===== config.mk =====
export PLATFORM = ihp-sg13g2
export DESIGN_NAME = stack_unit
export DESIGN_NICKNAME = d
export VERILOG_FILES = /design/src/rtl/stack_pkg.sv /design/src/rtl/pop_assembler.sv /design/src/rtl/stack_unit.sv
export SDC_FILE = /design/constraint.sdc
export NUM_CORES = 1
export LEC_CHECK = 0
export ABC_CLOCK_PERIOD_IN_PS = 1200
export BUFFER_PORTS_ARGS = -buffer_cell sg13g2_buf_2
export CELL_PAD_IN_SITES_DETAIL_PLACEMENT = 0
export CELL_PAD_IN_SITES_GLOBAL_PLACEMENT = 1
export CORE_ASPECT_RATIO = 2
export CORE_MARGIN = 20
export CORE_UTILIZATION = 40
export DETAILED_ROUTE_END_ITERATION = 12
export PLACE_DENSITY_LB_ADDON = 0.1
export SLEW_MARGIN = 20
export SYNTH_ARGS = -nofsm -noshare
export SYNTH_HDL_FRONTEND = slang
export SYNTH_SLANG_ARGS = --single-unit

===== constraint.sdc =====
create_clock -name clk -period 1.2 [get_ports clk]
set_input_delay 0 -clock clk [delete_from_list [all_inputs] [get_ports clk]]
set_output_delay 0 -clock clk [all_outputs]
set_load 0.005 [all_outputs]

===== src/rtl/stack_pkg.sv =====
// Shared encodings for the stack engine: push-source selects, pop tags and
// the empty-stack pointer value.
package stack_pkg;

  localparam logic [1:0] SEL_REG   = 2'b00;
  localparam logic [1:0] SEL_PC_HI = 2'b01;
  localparam logic [1:0] SEL_PC_LO = 2'b10;
  localparam logic [1:0] SEL_CCR   = 2'b11;

  typedef enum logic [2:0] {
    TAG_NONE = 3'd0,
    TAG_REG  = 3'd1,
    TAG_PC1  = 3'd2,
    TAG_PC2  = 3'd3,
    TAG_CCR  = 3'd4
  } pop_tag_t;

  // Empty-stack pointer: all ones for the given address width.
  function automatic logic [31:0] sp_reset_val(input int addr_w);
    return (32'd1 << addr_w) - 32'd1;
  endfunction

endpackage


===== src/rtl/pop_assembler.sv =====
// Routes returning read data by the tag issued with the read; rebuilds the PC
// from its two halves and produces the one-cycle restore/valid pulses.
module pop_assembler
  import stack_pkg::*;
#(
  parameter int DATA_W = 16,
  parameter int PC_W   = 32,
  parameter int CCR_W  = 3
) (
  input  logic              clk,
  input  logic              rst,
  input  pop_tag_t          tag,
  input  logic [DATA_W-1:0] mem_rdata,
  output logic [DATA_W-1:0] reg_rdata,
  output logic              reg_rdata_valid,
  output logic [PC_W-1:0]   pc_restore,
  output logic              pc_restore_valid,
  output logic [CCR_W-1:0]  ccr_restore,
  output logic              ccr_restore_valid
);

  pop_tag_t          tag_q;
  logic [DATA_W-1:0] lo_q;
  logic [DATA_W-1:0] reg_q;
  logic [PC_W-1:0]   pc_q;
  logic [CCR_W-1:0]  ccr_q;

  // Tag pipeline and holding registers; data lands the cycle after the read.
  always_ff @(posedge clk) begin
    if (rst) begin
      tag_q <= TAG_NONE;
      lo_q  <= '0;
      reg_q <= '0;
      pc_q  <= '0;
      ccr_q <= '0;
    end else begin
      tag_q <= tag;
      case (tag_q)
        TAG_REG: reg_q <= mem_rdata;
        TAG_CCR: ccr_q <= mem_rdata[CCR_W-1:0];
        TAG_PC2: lo_q  <= mem_rdata;
        TAG_PC1: pc_q  <= {mem_rdata, lo_q};
        default: ;
      endcase
    end
  end

  // Pulses coincide with the returning data, so the pulse cycle passes it through.
  always_comb begin
    reg_rdata_valid   = 1'b0;
    pc_restore_valid  = 1'b0;
    ccr_restore_valid = 1'b0;
    if (!rst) begin
      case (tag_q)
        TAG_REG: reg_rdata_valid   = 1'b1;
        TAG_PC1: pc_restore_valid  = 1'b1;
        TAG_CCR: ccr_restore_valid = 1'b1;
        default: ;
      endcase
    end
    reg_rdata   = reg_rdata_valid   ? mem_rdata             : reg_q;
    pc_restore  = pc_restore_valid  ? {mem_rdata, lo_q}     : pc_q;
    ccr_restore = ccr_restore_valid ? mem_rdata[CCR_W-1:0]  : ccr_q;
  end

endmodule


===== src/rtl/stack_unit.sv =====
// Memory-stage stack engine and data-memory port arbiter.
// Optional bounds checking is enabled with the STACK_BOUNDS_CHECK_EN macro.
module stack_unit
  import stack_pkg::*;
#(
  parameter int DATA_W = 16,
  parameter int ADDR_W = 11,
  parameter int PC_W   = 32,
  parameter int CCR_W  = 3
) (
  input  logic              clk,
  input  logic              rst,
  input  logic              stack,
  input  logic              MemWR,
  input  logic              MemR,
  input  logic [1:0]        mem_data_sel,
  input  logic              pop_pc1,
  input  logic              pop_pc2,
  input  logic              pop_ccr,
  input  logic [ADDR_W-1:0] addr_in,
  input  logic [DATA_W-1:0] reg_wdata,
  input  logic [PC_W-1:0]   pc_in,
  input  logic [CCR_W-1:0]  ccr_in,
  output logic [ADDR_W-1:0] mem_addr,
  output logic [DATA_W-1:0] mem_wdata,
  output logic              mem_we,
  output logic              mem_re,
  input  logic [DATA_W-1:0] mem_rdata,
  output logic [DATA_W-1:0] reg_rdata,
  output logic              reg_rdata_valid,
  output logic [PC_W-1:0]   pc_restore,
  output logic              pc_restore_valid,
  output logic [CCR_W-1:0]  ccr_restore,
  output logic              ccr_restore_valid,
  output logic [ADDR_W-1:0] sp,
  output logic              stack_err
);

  localparam logic [ADDR_W-1:0] SP_RESET = ADDR_W'(sp_reset_val(ADDR_W));
  localparam logic [ADDR_W-1:0] SP_ONE   = ADDR_W'(1);

  logic        push;
  logic        pop;
  logic        overflow;
  logic        underflow;
  logic        push_ok;
  logic        pop_ok;
  logic [DATA_W-1:0] push_data;
  pop_tag_t    issue_tag;

  assign push = stack & MemWR;
  assign pop  = stack & MemR & ~MemWR;

`ifdef STACK_BOUNDS_CHECK_EN
  assign overflow  = push & (sp == '0);
  assign underflow = pop & (sp == SP_RESET);

  // Sticky bounds error, cleared only by reset.
  always_ff @(posedge clk) begin
    if (rst) begin
      stack_err <= 1'b0;
    end else if (overflow || underflow) begin
      stack_err <= 1'b1;
    end
  end
`else
  assign overflow  = 1'b0;
  assign underflow = 1'b0;
  assign stack_err = 1'b0;
`endif

  assign push_ok = push & ~overflow;
  assign pop_ok  = pop & ~underflow;

  // Push-source mux.
  always_comb begin
    case (mem_data_sel)
      SEL_REG:   push_data = reg_wdata;
      SEL_PC_HI: push_data = pc_in[PC_W-1:DATA_W];
      SEL_PC_LO: push_data = pc_in[DATA_W-1:0];
      SEL_CCR:   push_data = {{(DATA_W-CCR_W){1'b0}}, ccr_in};
      default:   push_data = reg_wdata;
    endcase
  end

  // Memory port drive and pop-tag issue; everything quiet during reset.
  always_comb begin
    mem_addr  = '0;
    mem_wdata = '0;
    mem_we    = 1'b0;
    mem_re    = 1'b0;
    issue_tag = TAG_NONE;
    if (rst) begin
      issue_tag = TAG_NONE;
    end else if (stack) begin
      if (push_ok) begin
        mem_addr  = sp;
        mem_wdata = push_data;
        mem_we    = 1'b1;
      end else if (pop_ok) begin
        mem_addr = sp + SP_ONE;
        mem_re   = 1'b1;
        if (pop_ccr)      issue_tag = TAG_CCR;
        else if (pop_pc2) issue_tag = TAG_PC2;
        else if (pop_pc1) issue_tag = TAG_PC1;
        else              issue_tag = TAG_REG;
      end else begin
        mem_addr = '0;
      end
    end else begin
      mem_addr  = addr_in;
      mem_wdata = reg_wdata;
      mem_we    = MemWR;
      mem_re    = MemR & ~MemWR;
      issue_tag = (MemR & ~MemWR) ? TAG_REG : TAG_NONE;
    end
  end

  // Stack pointer: post-decrement on push, pre-increment on pop.
  always_ff @(posedge clk) begin
    if (rst) begin
      sp <= SP_RESET;
    end else if (push_ok) begin
      sp <= sp - SP_ONE;
    end else if (pop_ok) begin
      sp <= sp + SP_ONE;
    end
  end

  pop_assembler #(
    .DATA_W(DATA_W),
    .PC_W  (PC_W),
    .CCR_W (CCR_W)
  ) u_pop_assembler (
    .clk              (clk),
    .rst              (rst),
    .tag              (issue_tag),
    .mem_rdata        (mem_rdata),
    .reg_rdata        (reg_rdata),
    .reg_rdata_valid  (reg_rdata_valid),
    .pc_restore       (pc_restore),
    .pc_restore_valid (pc_restore_valid),
    .ccr_restore      (ccr_restore),
    .ccr_restore_valid(ccr_restore_valid)
  );

endmodule


# Word-level counts from Yosys, hierarchy flattened

Index checks and enable logic that the tools add are counted.

Bits of input ports: 88
Output and inout bits: 95
Bits in writable memories: 0
Bits in latches: 0
Memories: 0
Register bits: 81
Bits in read-only memories: 0

Div/mod/pow operators: 0
Shift-type cells: 0
Mux-type cells: 33
$add $sub $neg: 2
Equality and inequality tests: 7
Reductions and logical operators: 2
Bitwise operators: 5
Order comparisons: 0
Multiply operators: 0

Operators with widths:

| cell                  | count |
|---|---|
| $mux 11               | 6 |
| $mux 16               | 4 |
| $pmux 16 s4           | 1 |
| $mux 32               | 1 |
| $mux 3                | 5 |
| $mux 1                | 14 |
| $add 11x1->11 const B | 1 |
| $sub 11x1->11 const B | 1 |
| $eq 3x2->1 const B    | 2 |
| $and 1x1->1           | 4 |
| $eq 2x2->1 const B    | 2 |
| $mux 2                | 2 |
| $eq 3x1->1 const B    | 1 |
| $eq 3x3->1 const B    | 1 |
| $eq 2x1->1 const B    | 1 |
| $logic_not 2->1       | 1 |
| $reduce_bool 2->1     | 1 |
| $not 1->1             | 1 |

# Logic depth before layout (Yosys ltp)

Gate-level depths: netlist (run 1).

Depth in word-level cells: 6
Mapped depth: 7
Gate-level depth less buffers: 4

# By module

A second synthesis (run 1) with hierarchy kept.

Cells, all modules: 600
Area, all modules: 9635.5 µm²

Modules (own cells, without submodules):

| module        | cells each | instances | sequential area each (µm²) | area each (µm²) |
|---|---|---|---|---|
| pop_assembler | 349        | 1         | 3429.2                     | 6765.9 |
| stack_unit    | 251        | 1         | 538.9                      | 2869.6 |

# Least setup slack after synthesis (run 1)

Ideal clock, no wire load.

Kind: register to register
Start point: register sp[1]
End point: register sp[8]
Period minus slack after synthesis: 1.061 ns
Setup slack: 0.139 ns
Buffers on the path: 1
Stages on the path, launching flop included: 6
Arrival: 0.943 ns
Cells stage by stage: dfrbpq_1 buf_16 or4_1 nor4_2 a22oi_1 mux2_1

Word-level cells in the longest chain between the ends: 3
Elaborated cells between the ends (all ways): 4

RTL lines:

| element                | RTL line          | text |
|---|---|---|
| from (decl)            | stack_unit.sv:35  | `output logic [ADDR_W-1:0] sp,` |
| from (signal assigned) | stack_unit.sv:124 | `sp <= sp - SP_ONE;` |
| from (signal assigned) | stack_unit.sv:126 | `sp <= sp + SP_ONE;` |
| $add 11x1->11          | stack_unit.sv:126 |  |
| $mux 11                | stack_unit.sv:125 | `end else if (pop_ok) begin` |
| $mux 11 *              | stack_unit.sv:123 | `end else if (push_ok) begin` |

Every way passes the cells marked *; elsewhere a longest branch is shown, timed or not. The select of a mux whose other input is x is not followed.
A chain may end at the register's enable or synchronous reset.

# Worst setup path after layout (run 1)

Start point: register u_pop_assembler.tag_q[0]
End point: output port pc_restore[0]

Word-level cells in the longest chain between the ends: 4

RTL lines:

| element                | RTL line            | text |
|---|---|---|
| from (decl)            | pop_assembler.sv:22 | `pop_tag_t tag_q;` |
| from (signal assigned) | pop_assembler.sv:37 | `tag_q <= tag;` |
| $eq 3x2->1             | pop_assembler.sv:54 | `case (tag_q)` |
| $mux 1                 | pop_assembler.sv:54 |  |
| $mux 1                 | pop_assembler.sv:53 | `if (!rst) begin` |
| $mux 32                | pop_assembler.sv:62 | `pc_restore = pc_restore_valid ? {mem_rdata, lo_q} : pc_q;` |
| to (decl)              | stack_unit.sv:31    | `output logic [PC_W-1:0] pc_restore,` |

Every way passes these cells.

==> run summary, run 1 <==
Max stage delay on crit path: 0.20 ns
Setup TNS: -2.57 ns
WP buf/inv: 5
Metal2 WL: 13,400 um
Max-slew headroom: 90.0%
Reg power frac: 49.0%
Top_reg_cell synth: dfrbpq_1
Crit Path Max Fanout: 4
Final hold viol count: 0
Syn Area/Cell: 15.5 um2
Crit path arrival time: 1.29 ns
Clock skew: 0.00979 ns
CP startpoint kind: flip-flop
# DRC: 0
Status: finished, violations left
GRT overflow: 0
Total Wirelength: 24,900 um
Final Max Slew Viols: 0
CP max-delay cell: dfrbpq_2
CP dominant cell by count: buf_16
Port Buf Inserts: 181
Fin crit share: 108%
Via count: 5,275
Core Footprint: 0.0221 mm2
Clock slew at reported path FFs: 0.03 ns
Minimum period implied by the final worst setup slack: 1.29 ns
Post-DR wirelength/cell: 26.1 um
Initial antenna violation count: 0
Sw Share: 18.4%
Filler cells: 1,210
Largest net degree at the start of global routing: 17
Die Width: 146 um
Max-fanout violation count: 1
Proportion of layout cells with a drive suffix above 1: 29.0%
Failing checks: fanout limit, setup timing
Worst-Skew Late Latency: 0.30 ns
Worst-case clock buffer depth: 2
CTS H-tree depth: 4
Yosys cell types: 33
Area of the multi-input gates: 0.00426 mm2
Ys Warns: 1
Xor/xnor share of the synthesized area: 0.481%
Pre-Repair DR Iteration Count: 4
Initial cell density of the core: 41.1%
CTS Buf Count: 17
Peak VDD IR: 0.0143 V
Pleak: 0.628 uW
Die Span Y: 253 um
Crit. End Element: primary output
Clock power share: 38.7%
# diodes: 0
Core Util, Final: 61.6%
Highest metal used: Metal5
Main combinational cell family by area after synthesis: simple AND/OR/NAND/NOR gates
Setup Crit Path Kind: reg2out
N_taps: 0
Cell Rows: 55
Worst-margin pin slew: 0.250 ns
Worst Hold Class: in2reg
Simple-gate portion of the synthesized area: 17.0%
Vias/cell: 5.53
RSZ-0062 raised after global routing: yes
ANT nets after route: 0
I/O pins: 183
DR WL Metal4: 624 um
First-pass GRT wire length: 37,700 um
Routability cong.: 0.660
Max Cap Violations: 0
Clk root buf: buf_8
PD cells: 561 mW/mm2
Die footprint: 0.0370 mm2
Mux contribution to synthesized area: 12.2%
Comb pwr share: 12.4%
Vias in the first global route: 5,244
P&R area growth vs syn: 49.9%
Metal3 wire len: 10,800 um
CTS tree: built
Nets@finish: 1,029
Initial DRC count: 290
Compound-Gate Fraction of Synth Area: 16.4%
Crit-path cells: nor4_2 > buf_4 > buf_8 > buf_16 > buf_16 > mux2_1 > buf_2
Mapped Area: 0.00906 mm2
Post-DP HPWL: 19,400 um
Final setup violation count: 49
CTS sink cnt: 81
Flops & latches, synth: 81
Internal Power: 6210 uW
FMAX: 0.775 GHz
Total power: 7610 uW
Family with the most delay on the worst path: buffers and inverters
Register area share after synthesis: 43.8%
Req. time, crit path: 1.20 ns
Switching Power: 1400 uW
Total track usage: 9.06%
Gate Count Post-Synth: 585
Worst setup margin: -0.0904 ns
FF/Latch Area: 0.00399 mm2
flip-flops by register name, indices dropped and copies added, names as in the netlist:
name and cells:
u_pop_assembler.tag_q 3, u_pop_assembler.reg_q 16, u_pop_assembler.pc_q 32, u_pop_assembler.ccr_q 3, sp 11, u_pop_assembler.lo_q 16
per-layer routing:
layer   up-vias  track usage [%]
Metal5        -                0
Metal4        2                0
Metal1     2714                -
Metal2     2427             23.9
Metal3      132             13.6
final cells by class:
cell class	instances	area share, %
multi-input cells	385	31.4
tie cells	82	4.38
clock inverters	15	0.601
clock buffers	17	5.52
inverters	59	2.42
flip-flops and latches	81	29.4
repair buffers	315	26.4
placed cells by master (no fill, tap or decap), types with 11 or more instances in the layout:
master | Yosys | routed
buf_2 | 22 | 195
tiehi | 1 | 81
inv_1 | 59 | 72
dfrbpq_1 | 81 | 70
a22oi_1 | 67 | 67
buf_1 | 27 | 67
nand2_1 | 64 | 62
mux2_1 | 61 | 61
a21oi_1 | 55 | 52
buf_16 | 1 | 27
o21ai_1 | 23 | 23
or2_1 | 22 | 22
buf_8 | 2 | 21
dlygate4sd3_1 | 0 | 19
nor2_1 | 12 | 12
dfrbpq_2 | 0 | 11
cell families after synthesis:
| group | Yosys count |
|---|---|
| DFF | 81 |
| AOI/OAI and AO/OA | 149 |
| xor gates and xnor gates | 3 |
| other | 2 |
| and+or+nand+nor | 172 |
| muxes | 61 |
| buffers and inverters | 117 |
metrics by stage:
step                setup WS (ns)  std cells  hold slack (ns)  area (um2)
floorplan                   0.139        665           0.0607        9640
finish                    -0.0904        954           0.0333       13600
detailed placement        0.00357        869            0.170       11400
global route               -0.170        954           0.0523       13600
CTS                       -0.0720        942           0.0211       13200
global placement           0.0481        869            0.172       11400
path summary, 6_finish.rpt:
check                                              start                  endpoint  slack (ns)  cells past startpoint
worst max-delay path            u_pop_assembler.tag_q[0]             pc_restore[0]       -0.09                      7
worst min-delay path                             pop_pc1  u_pop_assembler.tag_q[0]        0.03                      4
worst max register to register  u_pop_assembler.tag_q[0]   u_pop_assembler.pc_q[2]        0.06                      9
worst min register to register   u_pop_assembler.pc_q[5]   u_pop_assembler.pc_q[5]        0.30                      2
power groups by stage:
stage	clock, uW	combinational [uW]	sequential (uW)
after floorplan	0	441	3740
after global placement	0	728	3750
after detailed placement	0	736	3750
after CTS	2990	837	3720
after global routing	3100	1020	3730
final	2940	942	3730
Yosys cell counts (3+ instances only):
| cell type | count | area, um2 |
|---|---|---|
| dfrbpq_1 | 81 | 3970 |
| a22oi_1 | 67 | 727 |
| nand2_1 | 64 | 464 |
| mux2_1 | 61 | 1110 |
| inv_1 | 59 | 321 |
| a21oi_1 | 55 | 499 |
| buf_1 | 27 | 196 |
| o21ai_1 | 23 | 209 |
| buf_2 | 22 | 200 |
| or2_1 | 22 | 200 |
| nor2_1 | 12 | 87.1 |
| nand2b_1 | 10 | 90.7 |
| nor2b_1 | 10 | 90.7 |
| and2_1 | 8 | 72.6 |
| nor3_1 | 8 | 72.6 |
| and3_1 | 7 | 88.9 |
| nand3_1 | 7 | 63.5 |
| nor4_1 | 7 | 76.2 |
| buf_4 | 6 | 87.1 |
| nand4_1 | 4 | 43.5 |
| a21o_1 | 3 | 38.1 |
| or3_1 | 3 | 38.1 |
| or4_1 | 3 | 43.5 |
| xnor2_1 | 3 | 43.5 |
tightest hold or removal path, delay by kind of cell:
family,cells,cell delay (ns)
and+or+nand+nor,2,0.17
buffers and inverters,1,0.06
AOI/OAI and AO/OA,1,0.06
repair_timing:
action	CTS	global route
endpoints found under the setup margin	65	74
gates resized for setup	70	39
hold buffers	19	0
hold endpoints to repair	54	0
setup buffers	23	12
pin swaps	10	14
Power figures use the tool's default switching activity.
==> run 2, diff against run 1 <==
--- a/config.mk
+++ b/config.mk
@@ -14,6 +14,7 @@
 export CORE_UTILIZATION = 40
 export DETAILED_ROUTE_END_ITERATION = 12
 export PLACE_DENSITY_LB_ADDON = 0.1
+export REMOVE_ABC_BUFFERS = 1
 export SLEW_MARGIN = 20
 export SYNTH_ARGS = -nofsm -noshare
 export SYNTH_HDL_FRONTEND = slang
==> run 2 against run 1 <==
  * Non-clock buffer count fell by 17
  * Sequential cell count is the same
  * Critical endpoint is now mem_addr[7]
  * Critical path type unchanged
  * Critical path depth down 1
  * Clock skew decreased by 0.0035 ns
  * The flow still finishes with violations (fanout limit, setup timing)
  * Sequential power barely moved
  * Die area is the same
==> run summary, run 2 (synthesis gave the netlist of run 1 again) <==
FMAX: 0.810 GHz (+4.6%)
Reg with most FFs: u_pop_assembler.pc_q
Comb pwr share: 11.6% (-0.8 points)
Largest net degree at the start of global routing: 17 (unchanged)
CTS tree: built
FF-to-FF setup slack: 0.08 ns (+0.02 ns)
Peak VDD IR: 0.0139 V (-2.5%)
Cell Rows: 55 (unchanged)
Pre-Repair DR Iteration Count: 4 (unchanged)
Crit. End Element: primary output
Worst Hold Class: in2reg
Commonest non-fill, non-tap cell in the layout: buf_2
Internal Power: 6160 uW (-0.82%)
Clock slew at reported path FFs: 0.03 ns (about the same)
Max-fanout violation count: 1 (unchanged)
Switching Power: 1390 uW (-0.90%)
P&R area growth vs syn: 46.7%
Clk root buf: buf_8
Status: finished, violations left
PD cells: 568 mW/mm2 (+1.3%)
Worst hold start: pop_pc1
Core Footprint: 0.0221 mm2 (unchanged)
ANT nets after route: 0 (unchanged)
Via count: 5,076 (-3.8%)
Final Max Slew Viols: 0 (unchanged)
# DRC: 0 (unchanged)
Critical R2R Capture: sp[8]
Most frequent cells in the layout: 197 x buf_2, 81 x tiehi, 72 x inv_1, 69 x dfrbpq_1, 67 x a22oi_1
CP max-delay cell: and4_2
Clock power share: 39.1% (+0.4 points)
Die footprint: 0.0370 mm2 (unchanged)
Hold Path Depth: 4 (unchanged)
I/O pins: 183 (unchanged)
Failing checks: fanout limit, setup timing
Initial DRC count: 288 (-0.69%)
Max-slew headroom: 85.6% (-4.4 points)
Die Span Y: 253 um (unchanged)
Final setup violation count: 7 (-86%)
CTS sink cnt: 81 (unchanged)
Crit path arrival time: 1.23 ns (-0.06 ns)
Clock skew: 0.00629 ns (-0.00350 ns)
Pleak: 0.647 uW (+3.0%)
Total track usage: 8.47% (-0.59 points)
Total Wirelength: 23,700 um (-4.8%)
Setup TNS: -0.0598 ns (+2.51 ns)
Total power: 7550 uW (-0.83%)
Setup Crit Path Kind: reg2out
Final hold viol count: 0 (unchanged)
Core Util, Final: 60.3% (-1.3 points)
Reg power frac: 49.3% (+0.3 points)
CP dominant cell by count: nand3_1
GRT overflow: 0 (unchanged)
CP startpoint kind: flip-flop
CTS H-tree depth: 4 (unchanged)
Sw Share: 18.4% (about the same)
Req. time, crit path: 1.20 ns (about the same)
RSZ-0062 raised after global routing: yes
Initial antenna violation count: 0 (unchanged)
Vias/cell: 5.42 (-2.0%)
Post-DR wirelength/cell: 25.3 um (-3.1%)
Registers with the most flip-flops: u_pop_assembler.pc_q (32), u_pop_assembler.lo_q (16), u_pop_assembler.reg_q (16)
Minimum period implied by the final worst setup slack: 1.23 ns (-0.0563 ns)
Worst-case clock buffer depth: 2 (unchanged)
Placed insts: 859 (-1.2%)
End of the worst hold path: u_pop_assembler.tag_q[0]
Port Buf Inserts: 181 (unchanged)
First-pass GRT wire length: 35,300 um (-6.3%)
Max stage delay on crit path: 0.21 ns (about the same)
# diodes: 0 (unchanged)
Crit Path Max Fanout: 6 (+2)
Worst r2r path cells: 4 (-5)
Die Width: 146 um (unchanged)
Crit-path cells: buf_8 > and4_2 > nand3_1 > or4_1 > nand3_1 > buf_2
Worst setup margin: -0.0341 ns (+0.0563 ns)
CTS Buf Count: 17 (unchanged)
Largest register FFs: 32 (unchanged)
Post-DP HPWL: 18,600 um (-3.8%)
Setup slack at placement: -0.00412 ns (-0.00770 ns)
Nets@finish: 1,012 (-1.7%)
Max Cap Violations: 0 (unchanged)
Worst-Skew Late Latency: 0.30 ns (about the same)
Routability cong.: 0.647 (-2.0%)
N_taps: 0 (unchanged)
Final cell count without fillers: 937 (-1.8%)
Proportion of layout cells with a drive suffix above 1: 28.9% (-0.11 points)
Initial cell density of the core: 41.1% (unchanged)
Worst-margin pin slew: 0.361 ns (+0.111 ns)
Fin crit share: 103% (-4.7 points)
Vias in the first global route: 5,091 (-2.9%)
Reg-to-reg startpoint: sp[1]
[run 2: worst max path at each step]
stage                              end  slack, ns  cells after the start                      from
6_report                   mem_addr[7]      -0.03                      6                     sp[0]
5_1_grt                    mem_addr[7]      -0.11                      6                     sp[0]
4_1_cts                    mem_addr[7]      -0.03                      6                     sp[0]
3_5_place_dp             reg_rdata[11]     -0.004                      6  u_pop_assembler.tag_q[0]
3_3_place_gp              reg_rdata[6]       0.02                      6  u_pop_assembler.tag_q[0]
2_1_floorplan  u_pop_assembler.pc_q[0]      -1.31                      4  u_pop_assembler.tag_q[1]
[run 2: power by group through the flow]
stage | clock (uW) | combinational (uW) | sequential (uW)
global route | 3120 | 960 | 3730
CTS | 3000 | 806 | 3720
global placement | 0 | 718 | 3750
finish | 2950 | 875 | 3730
floorplan | 0 | 335 | 3750
detailed placement | 0 | 726 | 3750
[run 2: per-layer routing]
metal   up-vias  GRT usage, %  routed length [um]
Metal1     2686             -                   -
Metal2     2291          22.8               13300
Metal3       99          12.3                9940
Metal4        0             0                 513
Metal5        -             0                   0
[run 2: critical path: cells and delay by family, from the launching register on]
kind,cells,cell delay (ns)
buf+inv,2,0.18
flops,1,0.20
simple gates,4,0.57
[run 2: final cells by class]
cell class	count	area, um2
Clock inverter	15	81.6
Multi-Input combinational cell	385	4260
Tie cell	82	595
Timing Repair Buffer	298	3280
Clock buffer	17	749
Fill cell	1199	8760
Inverter	59	332
Sequential cell	81	3990
[run 2: metrics by stage]
step | instance area (um2) | hold WS [ns]
after floorplan | 9060 | 0.0249
after global placement | 11300 | 0.148
after detailed placement | 11300 | 0.158
after CTS | 12800 | 0.00601
after global routing | 13300 | 0.0269
final | 13300 | 0.0222
[run 2: timing repair]
item | 4_1_cts | 5_1_grt
setup endpoints to repair | 68 | 64
endpoints found under the hold margin | 54 | 0
setup buffers | 12 | 17
gates resized for setup | 59 | 37
hold buffers | 19 | 0
pin swaps | 5 | 13
==> run 3, diff against run 2 <==
--- a/config.mk
+++ b/config.mk
@@ -15,6 +15,7 @@
 export DETAILED_ROUTE_END_ITERATION = 12
 export PLACE_DENSITY_LB_ADDON = 0.1
 export REMOVE_ABC_BUFFERS = 1
+export SKIP_LAST_GASP = 1
 export SLEW_MARGIN = 20
 export SYNTH_ARGS = -nofsm -noshare
 export SYNTH_HDL_FRONTEND = slang
==> run 3 against run 2 <==
  * The flow still finishes with violations (fanout limit, setup timing)
  * Critical path type unchanged
  * Non-clock buffer count down 4
  * First-iteration DRC count is 1.0% higher
  * Power shrank 0.17%
  * Largest cell class unchanged
==> run summary, run 3 (synthesis gave the netlist of run 1 again) <==
Max-slew headroom: 85.6% (about the same)
Cell Rows: 55 (unchanged)
N_taps: 0 (unchanged)
Post-DR wirelength/cell: 25.1 um (-0.77%)
Initial DRC count: 291 (+1.0%)
Max Cap Violations: 0 (unchanged)
Core Footprint: 0.0221 mm2 (unchanged)
Die Span Y: 253 um (unchanged)
Largest net degree at the start of global routing: 17 (unchanged)
# diodes: 0 (unchanged)
Worst-Skew Late Latency: 0.30 ns (about the same)
Vias in the first global route: 5,095 (+0.079%)
GRT overflow: 0 (unchanged)
Initial antenna violation count: 0 (unchanged)
Status: finished, violations left
# DRC: 0 (unchanged)
Worst Hold Class: in2reg
Setup slack at placement: -0.00412 ns (unchanged)
FF/Latch Area: 0.00399 mm2 (about the same)
Via count: 5,066 (-0.20%)
Peak VDD IR: 0.0138 V (-0.56%)
Port Buf Inserts: 181 (unchanged)
Filler cells: 1,203 (+0.33%)
ANT nets after route: 0 (unchanged)
Fin crit share: 104% (+1.3 points)
Most frequent cells in the layout: 195 x buf_2, 81 x tiehi, 72 x inv_1, 71 x dfrbpq_1, 67 x a22oi_1
Max-fanout violation count: 1 (unchanged)
First-pass GRT wire length: 35,300 um (about the same)
Initial cell density of the core: 41.1% (unchanged)
CTS sink cnt: 81 (unchanged)
Die footprint: 0.0370 mm2 (unchanged)
Crit path arrival time: 1.25 ns (+0.02 ns)
Routability cong.: 0.647 (unchanged)
Largest register FFs: 32 (unchanged)
Crit Path Max Fanout: 6 (unchanged)
Setup Crit Path Kind: reg2out
Clock slew at reported path FFs: 0.03 ns (about the same)
Final Max Slew Viols: 0 (unchanged)
Registers with the most flip-flops: u_pop_assembler.pc_q (32), u_pop_assembler.lo_q (16), u_pop_assembler.reg_q (16)
FMAX: 0.800 GHz (-1.2%)
Final hold viol count: 0 (unchanged)
CTS H-tree depth: 4 (unchanged)
CTS tree: built
RSZ-0062 raised after global routing: yes
Post-DP HPWL: 18,600 um (unchanged)
Worst-margin pin slew: 0.361 ns (-0.0000908 ns)
Worst-case clock buffer depth: 2 (unchanged)
CP startpoint kind: flip-flop
Minimum period implied by the final worst setup slack: 1.25 ns (+0.0155 ns)
Pleak: 0.651 uW (+0.66%)
Die Width: 146 um (unchanged)
Core Util, Final: 59.8% (-0.49 points)
Nets@finish: 1,008 (-0.40%)
Commonest non-fill, non-tap cell in the layout: buf_2
Clock skew: 0.00627 ns (-0.0000158 ns)
Area of the multi-input gates: 0.00425 mm2 (-0.26%)
Crit. End Element: primary output
CTS Buf Count: 17 (unchanged)
Reg with most FFs: u_pop_assembler.pc_q
Failing checks: fanout limit, setup timing
Clk root buf: buf_8
Proportion of layout cells with a drive suffix above 1: 28.5% (-0.41 points)
Final setup violation count: 22 (+15)
Total track usage: 8.47% (about the same)
Total Wirelength: 23,400 um (-1.2%)
Total power: 7540 uW (-0.17%)
Worst setup margin: -0.0495 ns (-0.0155 ns)
Req. time, crit path: 1.20 ns (about the same)
P&R area growth vs syn: 45.5%
Vias/cell: 5.43 (+0.23%)
Pre-Repair DR Iteration Count: 4 (unchanged)
I/O pins: 183 (unchanged)
PD cells: 572 mW/mm2 (+0.66%)
[run 3: cell types whose count changed in the layout (fill, tap and decap cells not counted), sizes merged]
cell	delta
buf	-4
[run 3: layer usage]
| metal | wire (um) | vias up | GRT usage [%] |
|---|---|---|---|
| Metal5 | 0 | - | 0 |
| Metal3 | 9880 | 102 | 12.3 |
| Metal4 | 467 | 0 | 0.0123 |
| Metal1 | - | 2680 | - |
| Metal2 | 13100 | 2284 | 22.8 |
[run 3: final cells by class]
class	count	area share (%)
inverters	59	2.52
repair buffers	294	24.2
tie cells	82	4.51
clock inverters	15	0.619
clock buffers	17	5.68
flip-flops and latches	81	30.2
multi-input cells	385	32.2
[run 3: report_power, final]
part | switching [uW] | internal [uW] | total [uW]
Combinational | 430 | 438 | 869
Sequential | 36.2 | 3690 | 3720
Clock | 914 | 2030 | 2950
[run 3: through the flow]
stage          cells  TNS [ns]  hold slack [ns]  area [um2]
6_report         933    -0.241           0.0222       13200
5_1_grt          933     -3.47           0.0269       13200
3_5_place_dp     859  -0.00412            0.158       11300
3_3_place_gp     859         0            0.148       11300
2_1_floorplan    607   -121.26           0.0249        9060
4_1_cts          920    -0.429          0.00601       12800
[run 3: timing repair]
action	CTS	global route
hold buffers	19	0
setup endpoints to repair	68	64
setup buffers	12	13
pin swaps	4	14
hold endpoints to repair	54	0
gates cloned	0	0
resized for setup	53	35
[run 3: final timing paths]
path,depth (start not counted),endpoint,start,slack (ns)
setup / recovery,6,mem_addr[7],sp[0],-0.05
hold / removal,4,u_pop_assembler.tag_q[0],pop_pc1,0.02
setup reg to reg,4,sp[8],sp[1],0.08
hold reg to reg,2,u_pop_assembler.pc_q[1],u_pop_assembler.pc_q[1],0.30
[run 3: worst max-delay path, stage by stage, from the launching register on]
cell      delay [ns]
dfrbpq_2        0.20
buf_8           0.09
and4_2          0.21
nand3_1         0.14
or4_1           0.18
nand3_1         0.05
buf_2           0.09
